Note: the PDK is modified. The flow below ran on IHP SG13G2 with a modified .lib file, in which the cells' delays, pin capacitances and power were randomly rescaled. The results are therefore not those of the original IHP SG13G2. The other PDK files (.lef, .gds, wire RC) are unchanged.

$ cat src/rtl/mul_rr_scheduler.sv
// mul_rr_scheduler: round-robin scheduler sharing one sequential multiplier
// engine among NUM_REQ requesters. Jobs with a zero operand skip the engine.
// Optional watchdog on the engine wait: define MUL_SCHED_TIMEOUT_EN.
//
// Handshakes: a transfer happens on a rising clk edge where valid && ready
// are both high. valid, once raised by the source, is not required to stay
// up, since only the accept-cycle payload matters. req_ready is one-hot or
// zero and only asserted in IDLE. rsp_valid and all rsp_* fields stay
// stable until rsp_ready is seen high with rsp_valid.
module mul_rr_scheduler #(
    parameter int NUM_REQ = 4,
    parameter int WIDTH   = 4,
    parameter int ID_W    = 2,
    parameter int TIMEOUT = 64
) (
    input  logic                     clk,
    input  logic                     reset,
    input  logic [NUM_REQ-1:0]       req_valid,
    output logic [NUM_REQ-1:0]       req_ready,
    input  logic [NUM_REQ*WIDTH-1:0] req_a,
    input  logic [NUM_REQ*WIDTH-1:0] req_b,
    output logic                     rsp_valid,
    input  logic                     rsp_ready,
    output logic [ID_W-1:0]          rsp_id,
    output logic [2*WIDTH-1:0]       rsp_product,
    output logic                     rsp_err,
    output logic                     mul_start,
    output logic [WIDTH-1:0]         mul_a,
    output logic [WIDTH-1:0]         mul_b,
    input  logic                     mul_done,
    input  logic [2*WIDTH-1:0]       mul_product,
    output logic                     mul_abort,
    output logic                     busy,
    output logic [1:0]               dbg_state
);

    typedef enum logic [1:0] {S_IDLE, S_ISSUE, S_WAIT, S_RESP} state_t;

    state_t             state_q, state_d;
    logic [ID_W-1:0]    last_grant_q, last_grant_d;
    logic [ID_W-1:0]    id_q, id_d;
    logic [WIDTH-1:0]   a_q, a_d, b_q, b_d;
    logic [2*WIDTH-1:0] prod_q, prod_d;
    logic               rsp_valid_q, rsp_valid_d;
    logic               mul_start_q, mul_start_d;

    logic               grant_found;
    logic [ID_W-1:0]    grant_idx;
    int unsigned        cand;
    logic [WIDTH-1:0]   sel_a, sel_b;

`ifdef MUL_SCHED_TIMEOUT_EN
    localparam int WD_W = $clog2(TIMEOUT + 1);
    logic [WD_W-1:0]    wdog_q, wdog_d;
    logic               err_q, err_d;
    logic               abort_q, abort_d;
`endif

    // Rotating priority search: first valid requester after the last grant.
    always_comb begin
        grant_found = 1'b0;
        grant_idx   = '0;
        cand        = 0;
        for (int k = 1; k <= NUM_REQ; k++) begin
            cand = (int'(last_grant_q) + k) % NUM_REQ;
            if (!grant_found && req_valid[ID_W'(cand)]) begin
                grant_found = 1'b1;
                grant_idx   = ID_W'(cand);
            end
        end
    end

    // Operand mux for the granted requester.
    always_comb begin
        sel_a = '0;
        sel_b = '0;
        for (int j = 0; j < NUM_REQ; j++) begin
            if (grant_idx == ID_W'(j)) begin
                sel_a = req_a[j*WIDTH +: WIDTH];
                sel_b = req_b[j*WIDTH +: WIDTH];
            end
        end
    end

    // Accept strobe: only in IDLE, held off while reset is asserted.
    always_comb begin
        req_ready = '0;
        if (!reset && state_q == S_IDLE && grant_found) begin
            req_ready[grant_idx] = 1'b1;
        end
    end

    // Next-state and next-output computation for the scheduler FSM.
    always_comb begin
        state_d      = state_q;
        last_grant_d = last_grant_q;
        id_d         = id_q;
        a_d          = a_q;
        b_d          = b_q;
        prod_d       = prod_q;
        rsp_valid_d  = rsp_valid_q;
        mul_start_d  = 1'b0;
`ifdef MUL_SCHED_TIMEOUT_EN
        wdog_d       = wdog_q;
        err_d        = err_q;
        abort_d      = 1'b0;
`endif
        case (state_q)
            S_IDLE: begin
                if (grant_found) begin
                    last_grant_d = grant_idx;
                    id_d         = grant_idx;
                    a_d          = sel_a;
                    b_d          = sel_b;
`ifdef MUL_SCHED_TIMEOUT_EN
                    err_d        = 1'b0;
`endif
                    if (sel_a == '0 || sel_b == '0) begin
                        prod_d      = '0;
                        rsp_valid_d = 1'b1;
                        state_d     = S_RESP;
                    end else begin
                        mul_start_d = 1'b1;
                        state_d     = S_ISSUE;
                    end
                end
            end
            S_ISSUE: begin
`ifdef MUL_SCHED_TIMEOUT_EN
                wdog_d  = '0;
`endif
                state_d = S_WAIT;
            end
            S_WAIT: begin
                // A done arriving on the last allowed cycle still wins.
                if (mul_done) begin
                    prod_d      = mul_product;
                    rsp_valid_d = 1'b1;
                    state_d     = S_RESP;
                end
`ifdef MUL_SCHED_TIMEOUT_EN
                else if (wdog_q == WD_W'(TIMEOUT - 1)) begin
                    abort_d     = 1'b1;
                    err_d       = 1'b1;
                    prod_d      = '0;
                    rsp_valid_d = 1'b1;
                    state_d     = S_RESP;
                end else begin
                    wdog_d = wdog_q + 1'b1;
                end
`endif
            end
            S_RESP: begin
                if (rsp_ready) begin
                    rsp_valid_d = 1'b0;
                    state_d     = S_IDLE;
                end
            end
            default: state_d = S_IDLE;
        endcase
    end

    // Scheduler state and registered outputs; reset discards any job.
    always_ff @(posedge clk or posedge reset) begin
        if (reset) begin
            state_q      <= S_IDLE;
            last_grant_q <= ID_W'(NUM_REQ - 1);
            id_q         <= '0;
            a_q          <= '0;
            b_q          <= '0;
            prod_q       <= '0;
            rsp_valid_q  <= 1'b0;
            mul_start_q  <= 1'b0;
`ifdef MUL_SCHED_TIMEOUT_EN
            wdog_q       <= '0;
            err_q        <= 1'b0;
            abort_q      <= 1'b0;
`endif
        end else begin
            state_q      <= state_d;
            last_grant_q <= last_grant_d;
            id_q         <= id_d;
            a_q          <= a_d;
            b_q          <= b_d;
            prod_q       <= prod_d;
            rsp_valid_q  <= rsp_valid_d;
            mul_start_q  <= mul_start_d;
`ifdef MUL_SCHED_TIMEOUT_EN
            wdog_q       <= wdog_d;
            err_q        <= err_d;
            abort_q      <= abort_d;
`endif
        end
    end

    assign rsp_valid   = rsp_valid_q;
    assign rsp_id      = id_q;
    assign rsp_product = prod_q;
    assign mul_start   = mul_start_q;
    assign mul_a       = a_q;
    assign mul_b       = b_q;
    assign busy        = (state_q != S_IDLE);
    assign dbg_state   = state_q;

`ifdef MUL_SCHED_TIMEOUT_EN
    assign rsp_err   = err_q;
    assign mul_abort = abort_q;
`else
    logic unused_timeout;
    assign unused_timeout = (TIMEOUT < 2);
    assign rsp_err        = 1'b0;
    assign mul_abort      = 1'b0;
`endif

endmodule
$ cat config.mk
export PLATFORM = ihp-sg13g2
export DESIGN_NAME = mul_rr_scheduler
export DESIGN_NICKNAME = d
export VERILOG_FILES = /design/src/rtl/mul_rr_scheduler.sv
export SDC_FILE = /design/constraint.sdc
export NUM_CORES = 1
export LEC_CHECK = 0
export BUFFER_PORTS_ARGS = -buffer_cell sg13g2_buf_4
export CORE_MARGIN = 20
export CORE_UTILIZATION = 43
export CTS_CLUSTER_DIAMETER = 120
export DETAILED_ROUTE_END_ITERATION = 8
export HOLD_SLACK_MARGIN = 0.15
export LIB_FILES = /design/modified/sg13g2_stdcell_typ_1p20V_25C.lib
export PLACE_DENSITY = 0.88
export SYNTH_ARGS = -nofsm -noshare
export SYNTH_HDL_FRONTEND = slang
export SYNTH_SLANG_ARGS = --single-unit
$ cat constraint.sdc
create_clock -name clk -period 1.65 [get_ports clk]
set_clock_uncertainty 0.1 [all_clocks]
set_input_delay 0.33 -clock clk [delete_from_list [all_inputs] [get_ports clk]]
set_output_delay 0.33 -clock clk [all_outputs]
set_load 0.02 [all_outputs]
$ cat ihp-sg13g2_excerpts/config.mk
# Some lines of ihp-sg13g2/config.mk
# A value set with ?= is a default, which the design's own settings replace.
export DONT_USE_CELLS += \
sg13g2_lgcp_1 \
sg13g2_sighold \
sg13g2_slgcp_1 \
sg13g2_dfrbp_2
export MIN_ROUTING_LAYER    ?= Metal2
export MAX_ROUTING_LAYER    ?= Metal5
$ cat ihp-sg13g2_excerpts/tech.lef
# Some lines of ihp-sg13g2/lef/sg13g2_tech.lef
LAYER Metal2
  TYPE ROUTING ;
  DIRECTION VERTICAL ;
  PITCH 0.48 ;
  WIDTH 0.20 ;
END Metal2
LAYER Metal3
  TYPE ROUTING ;
  DIRECTION HORIZONTAL ;
  PITCH 0.42 ;
  WIDTH 0.20 ;
END Metal3
LAYER Metal4
  TYPE ROUTING ;
  DIRECTION VERTICAL ;
  PITCH 0.48 ;
  WIDTH 0.20 ;
END Metal4
LAYER Metal5
  TYPE ROUTING ;
  DIRECTION HORIZONTAL ;
  PITCH 0.42 ;
  WIDTH 0.20 ;
END Metal5
# Some lines of ihp-sg13g2/lef/sg13g2_stdcell.lef
SITE CoreSite
  CLASS CORE ;
  SIZE 0.48 BY 3.78 ;
END CoreSite
$ cat ihp-sg13g2_excerpts/setRC.tcl
# Some lines of ihp-sg13g2/setRC.tcl
# Resistance in kohm and capacitance in pF, per um of wire. Final timing uses extracted values instead.
set_layer_rc -layer Metal2 -resistance 2.53519E-03 -capacitance 1.69121E-04
set_layer_rc -layer Metal3 -resistance 1.54329E-03 -capacitance 1.82832E-04
set_layer_rc -layer Metal4 -resistance 6.31424E-04 -capacitance 1.66454E-04
set_layer_rc -layer Metal5 -resistance 6.84051E-04 -capacitance 8.57431E-05
set_wire_rc -signal -resistance 2.07259E-03 -capacitance 1.73072E-04
set_wire_rc -clock -resistance 2.48603E-03 -capacitance 1.44812E-04
$ cat ihp-sg13g2_excerpts/modified/cells.lib
/* modified .lib: these are not the original PDK's values */
/* An excerpt, not the whole library; the values are the modified ones that the flow read. It holds,
   for a selection of cell families, the type with the most total area after synthesis (run 1). It
   also covers part of the worst setup path after layout (run 1). Some of that path's arcs have
   their delay table, with only the index points near the path's slews and loads. Of an arc's
   conditions, only those that set its delay on the path are kept. Further tables are examples, with
   their first few index points only. Other cells, attributes and tables are omitted. */
/* /design/modified/sg13g2_stdcell_typ_1p20V_25C.lib (modified) */
library (sg13g2_stdcell_typ_1p20V_25C) {
  delay_model : table_lookup;
  capacitive_load_unit (1,pf);
  leakage_power_unit : "1pW";
  time_unit : "1ns";
  voltage_unit : "1V";
  nom_voltage : 1.2;
  power_lut_template (POWER_7x7ds1) {
    variable_1 : input_transition_time;
    variable_2 : total_output_net_capacitance;
  }
  lu_table_template (TIMING_DELAY_7x7ds1) {
    variable_1 : input_net_transition;
    variable_2 : total_output_net_capacitance;
  }
  power_lut_template (passive_POWER_7x1ds1) {
    variable_1 : input_transition_time;
  }
  cell (sg13g2_a22oi_1) {
    area : 10.8486;
    cell_leakage_power : 230.516;
    pin (Y) {
      direction : "output";
      function : "!((A1*A2)+(B1*B2))";
      max_capacitance : 0.3;
      timing () {
        related_pin : "B2";
        timing_sense : negative_unate;
        timing_type : combinational;
        when : "(A1 * !A2)";
        cell_rise (TIMING_DELAY_7x7ds1) {
          index_1 ("0.0186, 0.0966");
          index_2 ("0.001, 0.0234");
          values ( \
            "0.06745, 0.250183", \
            "0.105871, 0.298981" \
          );
        }
      }
    }
    pin (A1) {
      direction : "input";
      capacitance : 0.00325879;
    }
    pin (A2) {
      direction : "input";
      capacitance : 0.00325047;
    }
    pin (B1) {
      direction : "input";
      capacitance : 0.00318976;
    }
    pin (B2) {
      direction : "input";
      capacitance : 0.00316616;
    }
  }
  cell (sg13g2_and3_1) {
    area : 12.7008;
    cell_leakage_power : 262.525;
    pin (X) {
      direction : "output";
      function : "(A*B*C)";
      max_capacitance : 0.3;
      timing () {
        related_pin : "A";
        timing_sense : positive_unate;
        timing_type : combinational;
        cell_rise (TIMING_DELAY_7x7ds1) {
          index_1 ("0.0186, 0.0966");
          index_2 ("0.001, 0.0234");
          values ( \
            "0.114174, 0.210195", \
            "0.154559, 0.251229" \
          );
        }
      }
    }
    pin (A) {
      direction : "input";
      capacitance : 0.00200322;
    }
    pin (B) {
      direction : "input";
      capacitance : 0.00198638;
    }
    pin (C) {
      direction : "input";
      capacitance : 0.00199276;
    }
  }
  cell (sg13g2_buf_1) {
    area : 7.2576;
    cell_leakage_power : 162.166;
    pin (X) {
      direction : "output";
      function : "A";
      max_capacitance : 0.3;
    }
    pin (A) {
      direction : "input";
      capacitance : 0.00196915;
    }
  }
  cell (sg13g2_buf_4) {
    area : 14.5152;
    pin (X) {
      direction : "output";
      function : "A";
      max_capacitance : 1.2;
      timing () {
        related_pin : "A";
        timing_sense : positive_unate;
        timing_type : combinational;
        cell_rise (TIMING_DELAY_7x7ds1) {
          index_1 ("0.0966, 0.174");
          index_2 ("0.001, 0.0936");
          values ( \
            "0.0956777, 0.160951", \
            "0.120759, 0.188134" \
          );
        }
      }
    }
    pin (A) {
      direction : "input";
      capacitance : 0.00322087;
    }
  }
  cell (sg13g2_dfrbpq_1) {
    area : 48.9888;
    cell_leakage_power : 694.302;
    pin (Q) {
      direction : "output";
      function : "IQ";
      max_capacitance : 0.3;
      timing () {
        related_pin : "CLK";
        timing_sense : non_unate;
        timing_type : rising_edge;
        cell_rise (TIMING_DELAY_7x7ds1) {
          index_1 ("0.0186, 0.0966, 0.174");
          index_2 ("0.001, 0.0234, 0.039");
          values ( \
            "0.140681, 0.1994, 0.238385", \
            "0.174495, 0.233732, 0.272821", \
            "0.197597, 0.256725, 0.295804" \
          );
        }
      }
    }
    pin (CLK) {
      direction : "input";
      capacitance : 0.00202187;
      internal_power () {
        rise_power (passive_POWER_7x1ds1) {
          index_1 ("0.0186, 0.0966, 0.174");
          values ( \
            "0.0112677, 0.0108737, 0.0109006" \
          );
        }
      }
    }
    pin (D) {
      direction : "input";
      capacitance : 0.00103632;
    }
    pin (RESET_B) {
      direction : "input";
      capacitance : 0.00371326;
    }
    ff (IQ,IQN) {
      clear : "RESET_B'";
      clocked_on : "CLK";
      next_state : "D";
    }
  }
  cell (sg13g2_inv_1) {
    area : 5.4432;
    cell_leakage_power : 85.0543;
    pin (Y) {
      direction : "output";
      function : "!(A)";
      max_capacitance : 0.3;
      timing () {
        related_pin : "A";
        timing_sense : negative_unate;
        timing_type : combinational;
        cell_rise (TIMING_DELAY_7x7ds1) {
          index_1 ("0.0186, 0.0966");
          index_2 ("0.001, 0.0234, 0.039");
          values ( \
            "0.0162461, 0.0670686, 0.101228", \
            "0.0314684, 0.100629, 0.13615" \
          );
        }
      }
    }
    pin (A) {
      direction : "input";
      capacitance : 0.00255203;
    }
  }
  cell (sg13g2_mux2_1) {
    area : 18.144;
    cell_leakage_power : 261.119;
    pin (X) {
      direction : "output";
      function : "(!S*A0)+(S*A1)";
      max_capacitance : 0.3;
      timing () {
        related_pin : "A0";
        timing_sense : positive_unate;
        timing_type : combinational;
        cell_fall (TIMING_DELAY_7x7ds1) {
          index_1 ("0.0186, 0.0966");
          index_2 ("0.001, 0.0234");
          values ( \
            "0.100101, 0.176764", \
            "0.132646, 0.210433" \
          );
        }
      }
      internal_power () {
        related_pin : "S";
        rise_power (POWER_7x7ds1) {
          index_1 ("0.0186, 0.0966, 0.174");
          index_2 ("0.001, 0.0234, 0.039");
          values ( \
            "0.0108014, 0.0112543, 0.011287", \
            "0.0106927, 0.0111226, 0.0111921", \
            "0.0106555, 0.0110012, 0.0110745" \
          );
        }
      }
    }
    pin (A0) {
      direction : "input";
      capacitance : 0.00205761;
    }
    pin (A1) {
      direction : "input";
      capacitance : 0.00213461;
    }
    pin (S) {
      direction : "input";
      capacitance : 0.00373723;
    }
  }
  cell (sg13g2_nand2_1) {
    area : 7.2576;
    cell_leakage_power : 136.493;
    pin (Y) {
      direction : "output";
      function : "!(A*B)";
      max_capacitance : 0.3;
      timing () {
        related_pin : "A";
        timing_sense : negative_unate;
        timing_type : combinational;
        cell_rise (TIMING_DELAY_7x7ds1) {
          index_1 ("0.0186, 0.0966");
          index_2 ("0.001, 0.0234");
          values ( \
            "0.0199918, 0.0764371", \
            "0.0384609, 0.113971" \
          );
        }
      }
    }
    pin (A) {
      direction : "input";
      capacitance : 0.0026262;
    }
    pin (B) {
      direction : "input";
      capacitance : 0.00271009;
    }
  }
  cell (sg13g2_nor2_1) {
    area : 7.2576;
    cell_leakage_power : 140.97;
    pin (Y) {
      direction : "output";
      function : "!(A+B)";
      max_capacitance : 0.3;
    }
    pin (A) {
      direction : "input";
      capacitance : 0.00212848;
    }
    pin (B) {
      direction : "input";
      capacitance : 0.00204334;
    }
  }
  cell (sg13g2_nor4_2) {
    area : 21.7728;
    pin (Y) {
      direction : "output";
      function : "!(A+B+C+D)";
      max_capacitance : 0.6;
      timing () {
        related_pin : "C";
        timing_sense : negative_unate;
        timing_type : combinational;
        cell_rise (TIMING_DELAY_7x7ds1) {
          index_1 ("0.0186, 0.0966, 0.174");
          index_2 ("0.001, 0.0468");
          values ( \
            "0.0832555, 0.33352", \
            "0.1048, 0.357292", \
            "0.119283, 0.379394" \
          );
        }
      }
    }
    pin (A) {
      direction : "input";
      capacitance : 0.00403122;
    }
    pin (B) {
      direction : "input";
      capacitance : 0.00400201;
    }
    pin (C) {
      direction : "input";
      capacitance : 0.00397044;
    }
    pin (D) {
      direction : "input";
      capacitance : 0.00387378;
    }
  }
  cell (sg13g2_o21ai_1) {
    area : 9.072;
    cell_leakage_power : 173.497;
    pin (Y) {
      direction : "output";
      function : "!((A1+A2)*B1)";
      max_capacitance : 0.3;
      timing () {
        related_pin : "B1";
        timing_sense : negative_unate;
        timing_type : combinational;
        when : "(!A1 * A2)";
        cell_fall (TIMING_DELAY_7x7ds1) {
          index_1 ("0.0186, 0.0966, 0.174");
          index_2 ("0.001, 0.0234");
          values ( \
            "0.035723, 0.146743", \
            "0.0600429, 0.192939", \
            "0.0729571, 0.23243" \
          );
        }
      }
      internal_power () {
        related_pin : "B1";
        rise_power (POWER_7x7ds1) {
          index_1 ("0.0186, 0.0966, 0.174");
          index_2 ("0.001, 0.0234");
          values ( \
            "0.00141543, 0.00184466", \
            "0.00128725, 0.0016474", \
            "0.00141118, 0.0015265" \
          );
        }
      }
    }
    pin (A1) {
      direction : "input";
      capacitance : 0.00300068;
    }
    pin (A2) {
      direction : "input";
      capacitance : 0.00297313;
    }
    pin (B1) {
      direction : "input";
      capacitance : 0.00285657;
    }
  }
  cell (sg13g2_or3_1) {
    area : 12.7008;
    cell_leakage_power : 199.954;
    pin (X) {
      direction : "output";
      function : "(A+B+C)";
      max_capacitance : 0.3;
      timing () {
        related_pin : "A";
        timing_sense : positive_unate;
        timing_type : combinational;
        cell_rise (TIMING_DELAY_7x7ds1) {
          index_1 ("0.0186, 0.0966, 0.174");
          index_2 ("0.001, 0.0234, 0.039");
          values ( \
            "0.0490629, 0.10047, 0.133689", \
            "0.0801359, 0.131843, 0.165032", \
            "0.101262, 0.153798, 0.186958" \
          );
        }
      }
    }
    pin (A) {
      direction : "input";
      capacitance : 0.0018419;
    }
    pin (B) {
      direction : "input";
      capacitance : 0.00179462;
    }
    pin (C) {
      direction : "input";
      capacitance : 0.00170619;
    }
  }
  cell (sg13g2_tielo) {
    area : 7.2576;
    cell_leakage_power : 75.7809;
    pin (L_LO) {
      direction : "output";
      function : "0";
    }
  }
}
Results with the modified .lib:
Word level (Yosys, flattened, before mapping)
Index checks and enable logic that the tools add are counted.

word-level totals
  word-level logic and storage cells = 94
  flip-flop bits (word level) = 24
  bits of input ports = 48

operators by class
  magnitude comparators = 6
  add/sub/neg operators = 4
  equality and inequality tests = 10
  mux-type cells = 44
  reductions and logical operators = 22

operators by type and width
  cell                   number
  $mux W4                9
  $mux W8                3
  $mux W1                16
  $mux W2                8
  $pmux W8 S2            1
  $lt A2 B3 Y1 const B   5
  $bmux W1 S2            4
  $eq A2 B2 Y1 const B   4
  $logic_not A4 Y1       2
  $pmux W2 S4            1
  $logic_and A1 B1 Y1    6
  $ne A2 B2 Y1 const B   3
  $reduce_and A5 Y1      1
  $add A2 B1 Y2 const B  2
  $add A2 B2 Y2 const B  2
  $eq A2 B1 Y1 const B   2
  $logic_not A1 Y1       4
  $logic_not A2 Y1       2
  $reduce_and A4 Y1      1
  $reduce_bool A2 Y1     2
  $pmux W1 S3            1
  $reduce_and A3 Y1      1
  $reduce_bool A3 Y1     1
  $demux W1 S2           1
  other kinds (4)        4

Depth between registers and ports, before layout
Gate-level depths: netlist (run 1).

  depth in word-level cells = 23
  mapped depth = 10
  gate-level depth less buffers = 8

Least setup slack after synthesis (run 1)
No wires, ideal clock.

  path type = in2reg
  start point = input port req_valid[3]
  end point = register prod_q[0], in the netlist rsp_product[0]
  slack = 0.054 ns
  stages = 10
  buffers on the path = 2
  library setup time = 0.113 ns
  arrival time = 1.383 ns
  cell sequence = nand3b_1 > and3_1 > nor3_1 > buf_4 > mux2_1 > mux2_2 > nor4_2 > or2_1 > buf_8 > o21ai_1

on the way
  cells in the longest elaborated chain, start to end = 21

ends and longest elaborated chain
  what                             RTL line  text
  from (decl)                      18        input logic [NUM_REQ-1:0] req_valid,
  $bmux W1 S2                      66        if (!grant_found && req_valid[ID_W'(cand)]) begin
  $mux W1 (not written as such)    66
  $mux W1                          66
  $logic_not A1 Y1                 66
  $logic_and A1 B1 Y1              66
  $mux W1                          66
  $logic_not A1 Y1                 66
  $logic_and A1 B1 Y1              66
  [2 not listed]                   --
  $logic_and A1 B1 Y1              66
  $mux W2                          66
  $logic_not A2 Y1                 78        if (grant_idx == ID_W'(j)) begin
  $mux W4 (4 in a row)             78
  $logic_not A4 Y1                 118       if (sel_a == '0 || sel_b == '0) begin
  $logic_or A1 B1 Y1               118
  $ne A2 B1 Y1 (no line)           --
  $reduce_and A4 Y1 (no line) (*)  --
  to (signal assigned)             185       prod_q <= prod_d;
  to (decl)                        43        logic [2*WIDTH-1:0] prod_q, prod_d;

Mark *: on every way between the ends. The rest lies on a longest branch, timed or not. The select of a mux whose other input is x is not followed.
A chain may end at the register's enable or synchronous reset.

Worst setup path after layout (run 1)
  start point = input port req_valid[3]
  end point = output port req_ready[0]

on the way
  cells in the longest elaborated chain, start to end = 17

ends and longest elaborated chain
  what                                                                       RTL line  text
  $bmux W1 S2                                                                66
  $mux W1 (not written as such)                                              66
  $mux W1                                                                    66
  $logic_not A1 Y1                                                           66
  $logic_and A1 B1 Y1                                                        66
  $mux W1                                                                    66
  $logic_not A1 Y1                                                           66
  $logic_and A1 B1 Y1                                                        66
  $mux W1                                                                    66
  $logic_not A1 Y1                                                           66
  $logic_and A1 B1 Y1                                                        66
  $mux W2                                                                    66
  $lt A2 B3 Y1 (not written as such) / $ge A2 B1 Y1 (equally long branches)  89        req_ready[grant_idx] = 1'b1;
  $logic_and A1 B1 Y1 (not written as such)                                  89
  $mux W1 (not written as such)                                              89
  $demux W1 S2                                                               89
  $mux W4 (*)                                                                88        if (!reset && state_q == S_IDLE && grant_found) begin
  to (decl)                                                                  19        output logic [NUM_REQ-1:0] req_ready,

Marked as above.

Cells and area after synthesis (run 1), for the excerpt's cell types
cells by type
  cell                           number  area (µm²)
  dfrbpq_1                       24      1175.7
  mux2_1                         14      254.0
  o21ai_1                        15      136.1
  a22oi_1                        10      108.5
  nand2_1                        13      94.3
  nor2_1                         10      72.6
  buf_1                          6       43.5
  nor4_2                         2       43.5
  buf_4                          2       29.0
  inv_1                          5       27.2
  and3_1                         2       25.4
  or3_1                          1       12.7
  tielo                          1       7.3
  types not in the excerpt (11)  29      482.6
  all cells                      134     2512.6

Slew, load and delay along the final worst setup path (run 1)
Extracted parasitics: loads include the wires, and delays are computed at the effective capacitance, not at the whole load.

launch
  path type = in2out
  input arrival = 0.3300 ns

arc by arc
  cell     timing arc  transitions   wire delay to the input (ns)  input transition (ns)  fanout  load (pF)  cell delay (ns)  output arrival (ns)
  buf_4    A to X      fall to fall  0.0001                        0.0002                 2       0.0081     0.0497           0.3798
  buf_2    A to X      fall to fall  0.0001                        0.0176                 4       0.0264     0.0803           0.4602
  mux2_1   A0 to X     fall to fall  0.0002                        0.0444                 1       0.0042     0.1218           0.5821
  a22oi_1  B2 to Y     fall to rise  0.0000                        0.0392                 2       0.0099     0.1513           0.7334
  o21ai_1  B1 to Y     rise to fall  0.0001                        0.1680                 3       0.0113     0.1442           0.8777
  buf_1    A to X      fall to fall  0.0001                        0.1159                 1       0.0026     0.0804           0.9583
  buf_1    A to X      fall to fall  0.0000                        0.0189                 3       0.0142     0.0724           1.0307
  nor4_2   C to Y      fall to rise  0.0001                        0.0443                 1       0.0061     0.1181           1.1489
  buf_4    A to X      rise to rise  0.0001                        0.1124                 1       0.0254     0.1180           1.2670

end of the path
  arrival time = 1.2674 ns
  required time = 1.2200 ns
  slack = -0.0474 ns

Results with the modified .lib:
==> results of run 1 <==
==> area by class of cell <==
class / count / area [um2] / share of cell area (%)
timing repair buffer: 114 / 1400 / 35.5
multi-input combinational: 95 / 1250 / 31.7
sequential: 24 / 1180 / 29.9
clock buffer: 5 / 72.6 / 1.84
inverter: 5 / 27.2 / 0.691
tie: 2 / 14.5 / 0.368
==> kinds of logic after synthesis <==
kind of cell | Yosys count | share of synthesized area (%)
compound gates | 30 | 11.7
buf+inv | 14 | 4.91
flops | 24 | 46.8
mux | 23 | 20.9
other cells | 1 | 0.289
simple gates | 42 | 15.5
==> layer usage <==
layer / vias up / GRT usage (%)
Metal1: 734 / -
Metal2: 612 / 13.8
Metal3: 17 / 12.9
Metal4: 0 / 0
Metal5: - / 0
==> cell usage in the layout (no fill, tap or decap), drive strengths merged <==
master  Yosys  layout
nand2b      4       4
buf         9     119
a22oi      10      10
nand3b      1       1
mux4        5       5
a21oi       4       4
dfrbpq     24      24
or3         1       1
nor4        7       7
o21ai      15      15
nand2      13      13
mux2       18      18
a21o        1       1
and3        2       2
nor3        1       1
inv         5       5
nor2       10      10
nor2b       2       2
tielo       1       2
or2         1       1
==> metrics by stage <==
step	cells	util, %	hold WS [ns]	setup TNS (ns)
3_3_place_gp	233	68.8	0.150	-0.666
4_1_cts	238	70.1	0.169	0
3_5_place_dp	233	68.8	0.161	-1.37
2_1_floorplan	135	-	0.191	0
5_1_grt	245	72.3	0.179	-0.653
6_report	245	72.3	0.163	-0.0880
==> worst paths after layout <==
path                                        end  cells after the start
worst max register to register   rsp_product[4]                     10
min in group asynchronous       last_grant_q[0]                      2
max in group asynchronous        rsp_product[3]                      4
worst max-delay path               req_ready[0]                      9
worst min-delay path                  rsp_id[1]                      2
worst min register to register        rsp_id[1]                      2
==> where the power goes <==
| group | switching, mW | internal (mW) |
|---|---|---|
| combinational | 0.588 | 0.913 |
| clock | 0.0955 | 0.130 |
| sequential | 0.129 | 1.20 |
==> flip-flops by register name, indices dropped and copies added (netlist names) <==
register,flops
mul_b,4
mul_start,1
mul_a,4
last_grant_q,2
rsp_product,8
dbg_state,2
rsp_valid,1
rsp_id,2
==> timing repair <==
action	in CTS	in global routing
resized for setup	0	16
setup endpoints to repair	0	13
setup buffers	0	9
==> worst max-delay path, delay by kind of cell <==
| kind | cells | cell delay (ns) |
|---|---|---|
| buf+inv | 5 | 0.40 |
| mux | 1 | 0.12 |
| compound gates | 2 | 0.29 |
| simple gates | 1 | 0.12 |
==> flow_summary_export.csv, run 1 <==
group,metric,value,unit
setup_path,crit_type,"in2out",
pwr,ir_worst_vdd,5060,uV
sta,fmax,0.589,GHz
synth,yosys_most_used_dff,"dfrbpq_1",
sta,fin_crit_sh,103,%
synth,avgSynthCellArea,18.8,um2
synth,synth.yosys.seq_area_share,46.8,%
placed_design,io_buffers,74,
setup_path,end_kind,"output port",
grt,grt.total_usage,6.68,%
drt,drt_drc_violations_left,0,
clock_tree,clk_path_buf_depth,2,
min_path,hp-start,"rsp_id[1]",
floorplanning,num_rows,19,
setup_path,arrival,1.27,ns
sta,tightestPinTransition,0.270,ns
grt,grt_pass1_wl,9790,um
sta,period_needed,1.70,ns
floorplanning,die_w,116,um
clock_tree,insertion_delay,0.15,ns
setup_path,critPathLaunch,"req_valid[3]",
setup_path,r2r_slack,0.02,ns
drt,drt-initial-drc-count,29,
drt,dr_total_vias,1363,
setup_path,slowest_stage,"a22oi_1",
setup_path,regToRegStartpoint,"last_grant_q[1]",
drt,via_per_inst,5.56,
clock_tree,clk_pin_slew,0.03,ns
synth,synthCells,134,
synth,yosys-top-cells-area,"dfrbpq_1 47%, mux2_1 10%, mux4_1 7.6%",
synth,ys_types,24,
drt,wl,6720,um
clock_tree,cts_hold_buf,0,
floorplanning,nWellTaps,0,
placed_design,place_hpwl,5720,um
synth,ys_warn_count,1,
sta,finalMaxSlewViolations,0,
cells_and_area,finalInstanceArea,3940,um2
cells_and_area,n_antenna_cell,0,
outcome,status,"finished with violations",
setup_path,max_stage_delay,0.15,ns
placed_design,placed_area,3740,um2
drt,antenna_left,0,
synth,synth_top_area_share,46.8,%
drt,wl_metal2,3010,um
floorplanning,start_util,46.1,%
synth,yosysTopAreaCell,"dfrbpq_1",
cells_and_area,nets,295,
drt,wl_metal3,3630,um
min_path,hold_class,"reg2reg",
setup_path,cp_max_fo,4,
grt,grt-ovfl-total,0,
synth,yosysMostFrequentCell,"dfrbpq_1",
clock_tree,cts.sinks,24,
floorplanning,ios,77,
outcome,failed_checks,"negative setup slack",
synth,synth_common_cells,"24 x dfrbpq_1, 15 x o21ai_1, 14 x mux2_1",
drt,first_pass_iters,4,
pwr,powerDensity,777,nW/um2
setup_path,crit_path_start_kind,"input port",
grt,grt_pass1_vias,1426,
floorplanning,die_area,13600,um2
grt,antenna_found_initial,0,
clock_tree,cts-root-buf,"buf_4",
placed_design,place_ws,-0.149,ns
drt,top_layer,"Metal4",
drt,wl_per_cell,27.4,um
sta,max-slew-margin-rel,89.2,%
setup_path,required,1.22,ns
floorplanning,die_y,116,um
cells_and_area,synthToLayoutAreaGrowth,56.8,%
placed_design,gp_congestion,0.624,
setup_path,path_cells,"buf_4 -> buf_2 -> mux2_1 -> a22oi_1 -> o21ai_1 -> buf_1 -> buf_1 -> nor4_2 -> buf_4",
sta,worst_slack,-0.0474,ns
clock_tree,cts_tree,"built",
grt,grt_max_degree,9,
synth,synth_seq_cells,24,
clock_tree,cts_max_level,2,
cells_and_area,drive_gt1_share,42.0,%
sta,final_hold_viol_count,0,
pwr,leakagePower,176,nW
pwr,total_power,3.06,mW
sta,drv_fanout,0,
cells_and_area,fill_cells,244,
clock_tree,cts_buffers,5,
floorplanning,coreArea,5450,um2
drt,wl_metal4,76,um
flow_run,maxCapViolCount,0,
sta,setup_viol,2,
synth,syn_area,2510,um2
Note: power is estimated with default switching activity, not from simulation.
==> run 2: changes to the inputs <==
BUFFER_PORTS_ARGS = -buffer_cell sg13g2_buf_2   (was -buffer_cell sg13g2_buf_4)
Results with the modified .lib:
==> flow_summary_export.csv, run 2 (synthesis gave the netlist of run 1 again) <==
group,metric,value,unit
grt,grt-ovfl-total,0,
setup_path,r2r_slack,0.10,ns
clock_tree,cts_hold_buf,0,
outcome,status,"complete, no violations",
grt,grt_max_degree,9,
setup_path,required,1.59,ns
drt,wl_per_cell,27.8,um
pwr,powerDensity,815,nW/um2
sta,hold_ws,0.156,ns
clock_tree,cts_max_level,2,
sta,worst_slack,0.0937,ns
cells_and_area,fin_cells,236,
drt,via_per_inst,5.71,
setup_path,crit_type,"in2reg",
sta,setup_viol,0,
placed_design,dp.cells,227,
setup_path,cp_max_fo,8,
pwr,total_power,2.84,mW
sta,drv_fanout,0,
clock_tree,cts-root-buf,"buf_4",
flow_run,maxCapViolCount,0,
placed_design,io_buffers,74,
setup_path,r2r-end,"rsp_product[0]",
clock_tree,cts_buffers,5,
pwr,ir_worst_vdd,11500,uV
floorplanning,die_w,116,um
cells_and_area,layout_commonest_cell,"buf_2",
floorplanning,num_rows,19,
floorplanning,coreArea,5450,um2
clock_tree,insertion_delay,0.15,ns
cells_and_area,n_antenna_cell,0,
floorplanning,ios,77,
sta,fin_crit_sh,94.3,%
setup_path,r2r_cells,10,
sta,period_needed,1.56,ns
drt,wl,6570,um
drt,drt_drc_violations_left,0,
floorplanning,nWellTaps,0,
drt,first_pass_iters,4,
drt,dr_total_vias,1348,
sta,tightestPinTransition,0.253,ns
setup_path,crit_path_start_kind,"input port",
cells_and_area,nets,286,
min_path,min_path_cells,2,
drt,antenna_left,0,
cells_and_area,final_cell_mix,"76 x buf_2, 26 x buf_1, 23 x dfrbpq_1",
cells_and_area,finalInstanceArea,3490,um2
placed_design,place_ws,-0.128,ns
grt,grt.total_usage,6.48,%
grt,grt_pass1_wl,9730,um
sta,fmax,0.643,GHz
setup_path,end_kind,"register",
setup_path,crit_end,"rsp_product[0]",
floorplanning,die_y,116,um
placed_design,placed_area,3300,um2
cells_and_area,synthToLayoutAreaGrowth,38.7,%
clock_tree,clk_path_buf_depth,2,
sta,final_hold_viol_count,0,
sta,max-slew-margin-rel,89.9,%
clock_tree,cts.sinks,24,
cells_and_area,drive_gt1_share,41.1,%
floorplanning,die_area,13600,um2
sta,finalMaxSlewViolations,0,
clock_tree,clk_pin_slew,0.03,ns
setup_path,regToRegStartpoint,"last_grant_q[1]",
min_path,hold_class,"reg2reg",
placed_design,place_hpwl,5600,um
placed_design,gp_congestion,0.635,
floorplanning,start_util,46.1,%
setup_path,arrival,1.49,ns
cells_and_area,largest_reg_flops,8,
drt,drt-initial-drc-count,36,
grt,grt_pass1_vias,1467,
clock_tree,cts_tree,"built",
setup_path,critPathLaunch,"req_valid[1]",
grt,antenna_found_initial,0,
pwr,leakagePower,197,nW
run 2: repair_timing:
action	4_1_cts	5_1_grt
gates resized for setup	0	11
setup buffers	0	5
endpoints found under the hold margin	0	0
endpoints found under the setup margin	0	11
run 2: worst max-delay path, stage by stage:
cell,delay (ns)
buf_2,0.06
nor2b_2,0.11
a22oi_1,0.13
o21ai_1,0.08
buf_2,0.12
mux4_1,0.25
nor4_2,0.14
or2_1,0.09
buf_2,0.09
o21ai_1,0.09
run 2: how the worst min path moves through the flow:
stage / start / to
6_report: rsp_id[1] / rsp_id[1]
5_1_grt: rsp_id[1] / rsp_id[1]
4_1_cts: rsp_id[1] / rsp_id[1]
3_5_place_dp: rsp_id[1] / rsp_id[1]
3_3_place_gp: rsp_id[1] / rsp_id[1]
2_1_floorplan: rsp_id[1] / rsp_id[1]
run 2: power by group:
part | internal, mW | switching, mW | total [mW]
Sequential | 1.20 | 0.121 | 1.32
Clock | 0.130 | 0.0955 | 0.226
Combinational | 0.718 | 0.571 | 1.29
Total | 2.05 | 0.788 | 2.84
run 2: layout make-up:
| cell class | count | area (um2) |
|---|---|---|
| fill | 280 | 1960 |
| multi-input combinational | 95 | 1240 |
| sequential | 24 | 1180 |
| timing repair buffer | 105 | 949 |
| clock buffer | 5 | 72.6 |
| inverter | 5 | 27.2 |
| tie | 2 | 14.5 |
run 2: per-stage QoR:
step	setup TNS, ns	utilization [%]
floorplan	0	-
global placement	-0.329	60.6
detailed placement	-1.09	60.6
CTS	0	61.9
global route	-0.0213	64.0
finish	0	64.0
run 2: metal layers:
metal | track usage [%] | wire, um | vias up
Metal4 | 0 | 74 | 0
Metal3 | 12.4 | 3510 | 22
Metal2 | 13.6 | 2980 | 612
Metal5 | 0 | 0 | -
Metal1 | - | - | 714
==> run 3: changes to the inputs <==
CORE_ASPECT_RATIO = 0.9   (was not set)
Results with the modified .lib:
==> flow_summary_export.csv, run 3 (synthesis gave the netlist of run 1 again) <==
group,metric,value,unit
placed_design,io_buffers,74,
clock_tree,cts-root-buf,"buf_4",
setup_path,cp_max_fo,8,
clock_tree,clk_path_buf_depth,2,
setup_path,arrival,1.13,ns
setup_path,crit_end,"req_ready[1]",
drt,drt-initial-drc-count,64,
drt,wl,6190,um
grt,grt_pass1_wl,9320,um
cells_and_area,layout_commonest_cell,"buf_2",
clock_tree,insertion_delay,0.15,ns
grt,grt.total_usage,6.34,%
pwr,total_power,2.82,mW
sta,drv_fanout,0,
setup_path,critPathLaunch,"req_valid[0]",
cells_and_area,synthToLayoutAreaGrowth,36.5,%
clock_tree,cts_tree,"built",
sta,period_needed,1.56,ns
sta,fmax,0.641,GHz
setup_path,r2r-end,"rsp_product[6]",
sta,tightestPinTransition,0.294,ns
min_path,hold_class,"reg2reg",
min_path,min_path_cells,2,
clock_tree,cts.sinks,24,
cells_and_area,largest_reg_flops,8,
floorplanning,coreArea,5450,um2
setup_path,slowest_stage,"nor4_1",
setup_path,end_kind,"output port",
setup_path,path_depth,8,
floorplanning,die_area,13600,um2
flow_run,maxCapViolCount,0,
cells_and_area,final_cell_mix,"79 x buf_2, 27 x buf_1, 23 x dfrbpq_1",
cells_and_area,nets,288,
drt,wl_per_cell,26.0,um
setup_path,crit_path_start_kind,"input port",
setup_path,critical_path.top_delay_family,"buffers and inverters",
setup_path,required,1.22,ns
cells_and_area,fill_cells,283,
clock_tree,cts_max_level,2,
grt,grt_max_degree,9,
cells_and_area,drive_gt1_share,39.1,%
setup_path,crit_type,"in2out",
floorplanning,num_rows,18,
setup_path,r2r_slack,0.11,ns
grt,grt_pass1_vias,1386,
outcome,status,"complete, no violations",
sta,final_hold_viol_count,0,
sta,setup_viol,0,
floorplanning,start_util,46.1,%
setup_path,max_stage_delay,0.16,ns
sta,finalSetupTns,0,ns
floorplanning,nWellTaps,0,
drt,via_per_inst,5.52,
setup_path,path_buf_inv,4,
setup_path,r2r_cells,9,
grt,antenna_found_initial,0,
clock_tree,cts_buffers,5,
floorplanning,ios,77,
drt,antenna_left,0,
setup_path,regToRegStartpoint,"last_grant_q[1]",
drt,drt_drc_violations_left,0,
drt,first_pass_iters,4,
sta,fin_crit_sh,94.5,%
setup_path,cp_common_cell,"buf_2",
placed_design,place_hpwl,5340,um
placed_design,gp_congestion,0.622,
cells_and_area,multi_input_area,1210,um2
grt,grt-ovfl-total,0,
sta,finalMaxSlewViolations,0,
sta,rsz0062_at_grt,"no",
clock_tree,cts_hold_buf,0,
floorplanning,die_y,113,um
pwr,ir_worst_vdd,5060,uV
clock_tree,clk_pin_slew,0.03,ns
drt,dr_total_vias,1313,
pwr,leakagePower,199,nW
floorplanning,die_w,121,um
sta,max-slew-margin-rel,88.3,%
setup_path,path_cells,"buf_2 -> nand2b_1 -> a21oi_1 -> nor3_1 -> buf_2 -> buf_1 -> nor4_1 -> buf_2",
pwr,powerDensity,822,nW/um2
cells_and_area,n_antenna_cell,0,
cells_and_area,ff_latch_area,1180,um2
## run 3: changes by cell type in the layout (fill, tap and decap cells not counted), sizes merged
| cell | change |
|---|---|
| buf | +2 |
## run 3: power breakdown
part           switching, mW  internal, mW  total [mW]
sequential             0.118          1.20        1.32
clock                 0.0972         0.130       0.228
combinational          0.557         0.713        1.27
## run 3: routing by layer
layer	GRT usage [%]	part of all wire, %	wire length, um	up-vias
Metal4	0	0.81	50	0
Metal5	0	0	0	-
Metal2	12.9	44	2700	585
Metal3	12.4	56	3440	12
Metal1	-	-	-	716
## run 3: final cells by class
cell class / count / share of cell area [%]
sequential: 24 / 34.3
multi-input combinational: 95 / 35.3
clock buffer: 5 / 2.12
tie: 2 / 0.423
inverter: 5 / 0.794
timing repair buffer: 107 / 27.0
## run 3: stage by stage
stage          hold slack [ns]  area, um2  worst slack (ns)  std cells  utilization [%]
2_1_floorplan            0.191       2520            0.0539        135                -
3_5_place_dp             0.156       3300           -0.0761        227             60.5
6_report                 0.163       3430            0.0900        238             62.9
4_1_cts                  0.165       3370            0.0706        232             61.9
5_1_grt                  0.195       3430          0.000252        238             62.9
3_3_place_gp             0.149       3300          -0.00560        227             60.5
## run 3: how the worst min path moves through the flow
stage	startpoint	to	slack, ns
6_report	rsp_id[1]	rsp_id[1]	0.16
5_1_grt	rsp_product[1]	rsp_product[1]	0.19
4_1_cts	rsp_id[1]	rsp_id[1]	0.16
3_5_place_dp	rsp_id[1]	rsp_id[1]	0.16
3_3_place_gp	rsp_id[1]	rsp_id[1]	0.15
2_1_floorplan	rsp_id[1]	rsp_id[1]	0.19
## run 3: what timing repair did
| action | in CTS | in global routing |
|---|---|---|
| setup buffers | 0 | 6 |
| gates resized for setup | 0 | 3 |
| endpoints found under the hold margin | 0 | 0 |
| setup endpoints to repair | 0 | 13 |
## run 3: worst reg2reg max path, stage by stage (launching register included)
cell	delay, ns
dfrbpq_2	0.19
nand2b_1	0.09
a21oi_1	0.12
o21ai_1	0.16
buf_4	0.13
mux4_1	0.25
nor4_2	0.14
or2_1	0.09
buf_2	0.08
o21ai_1	0.07
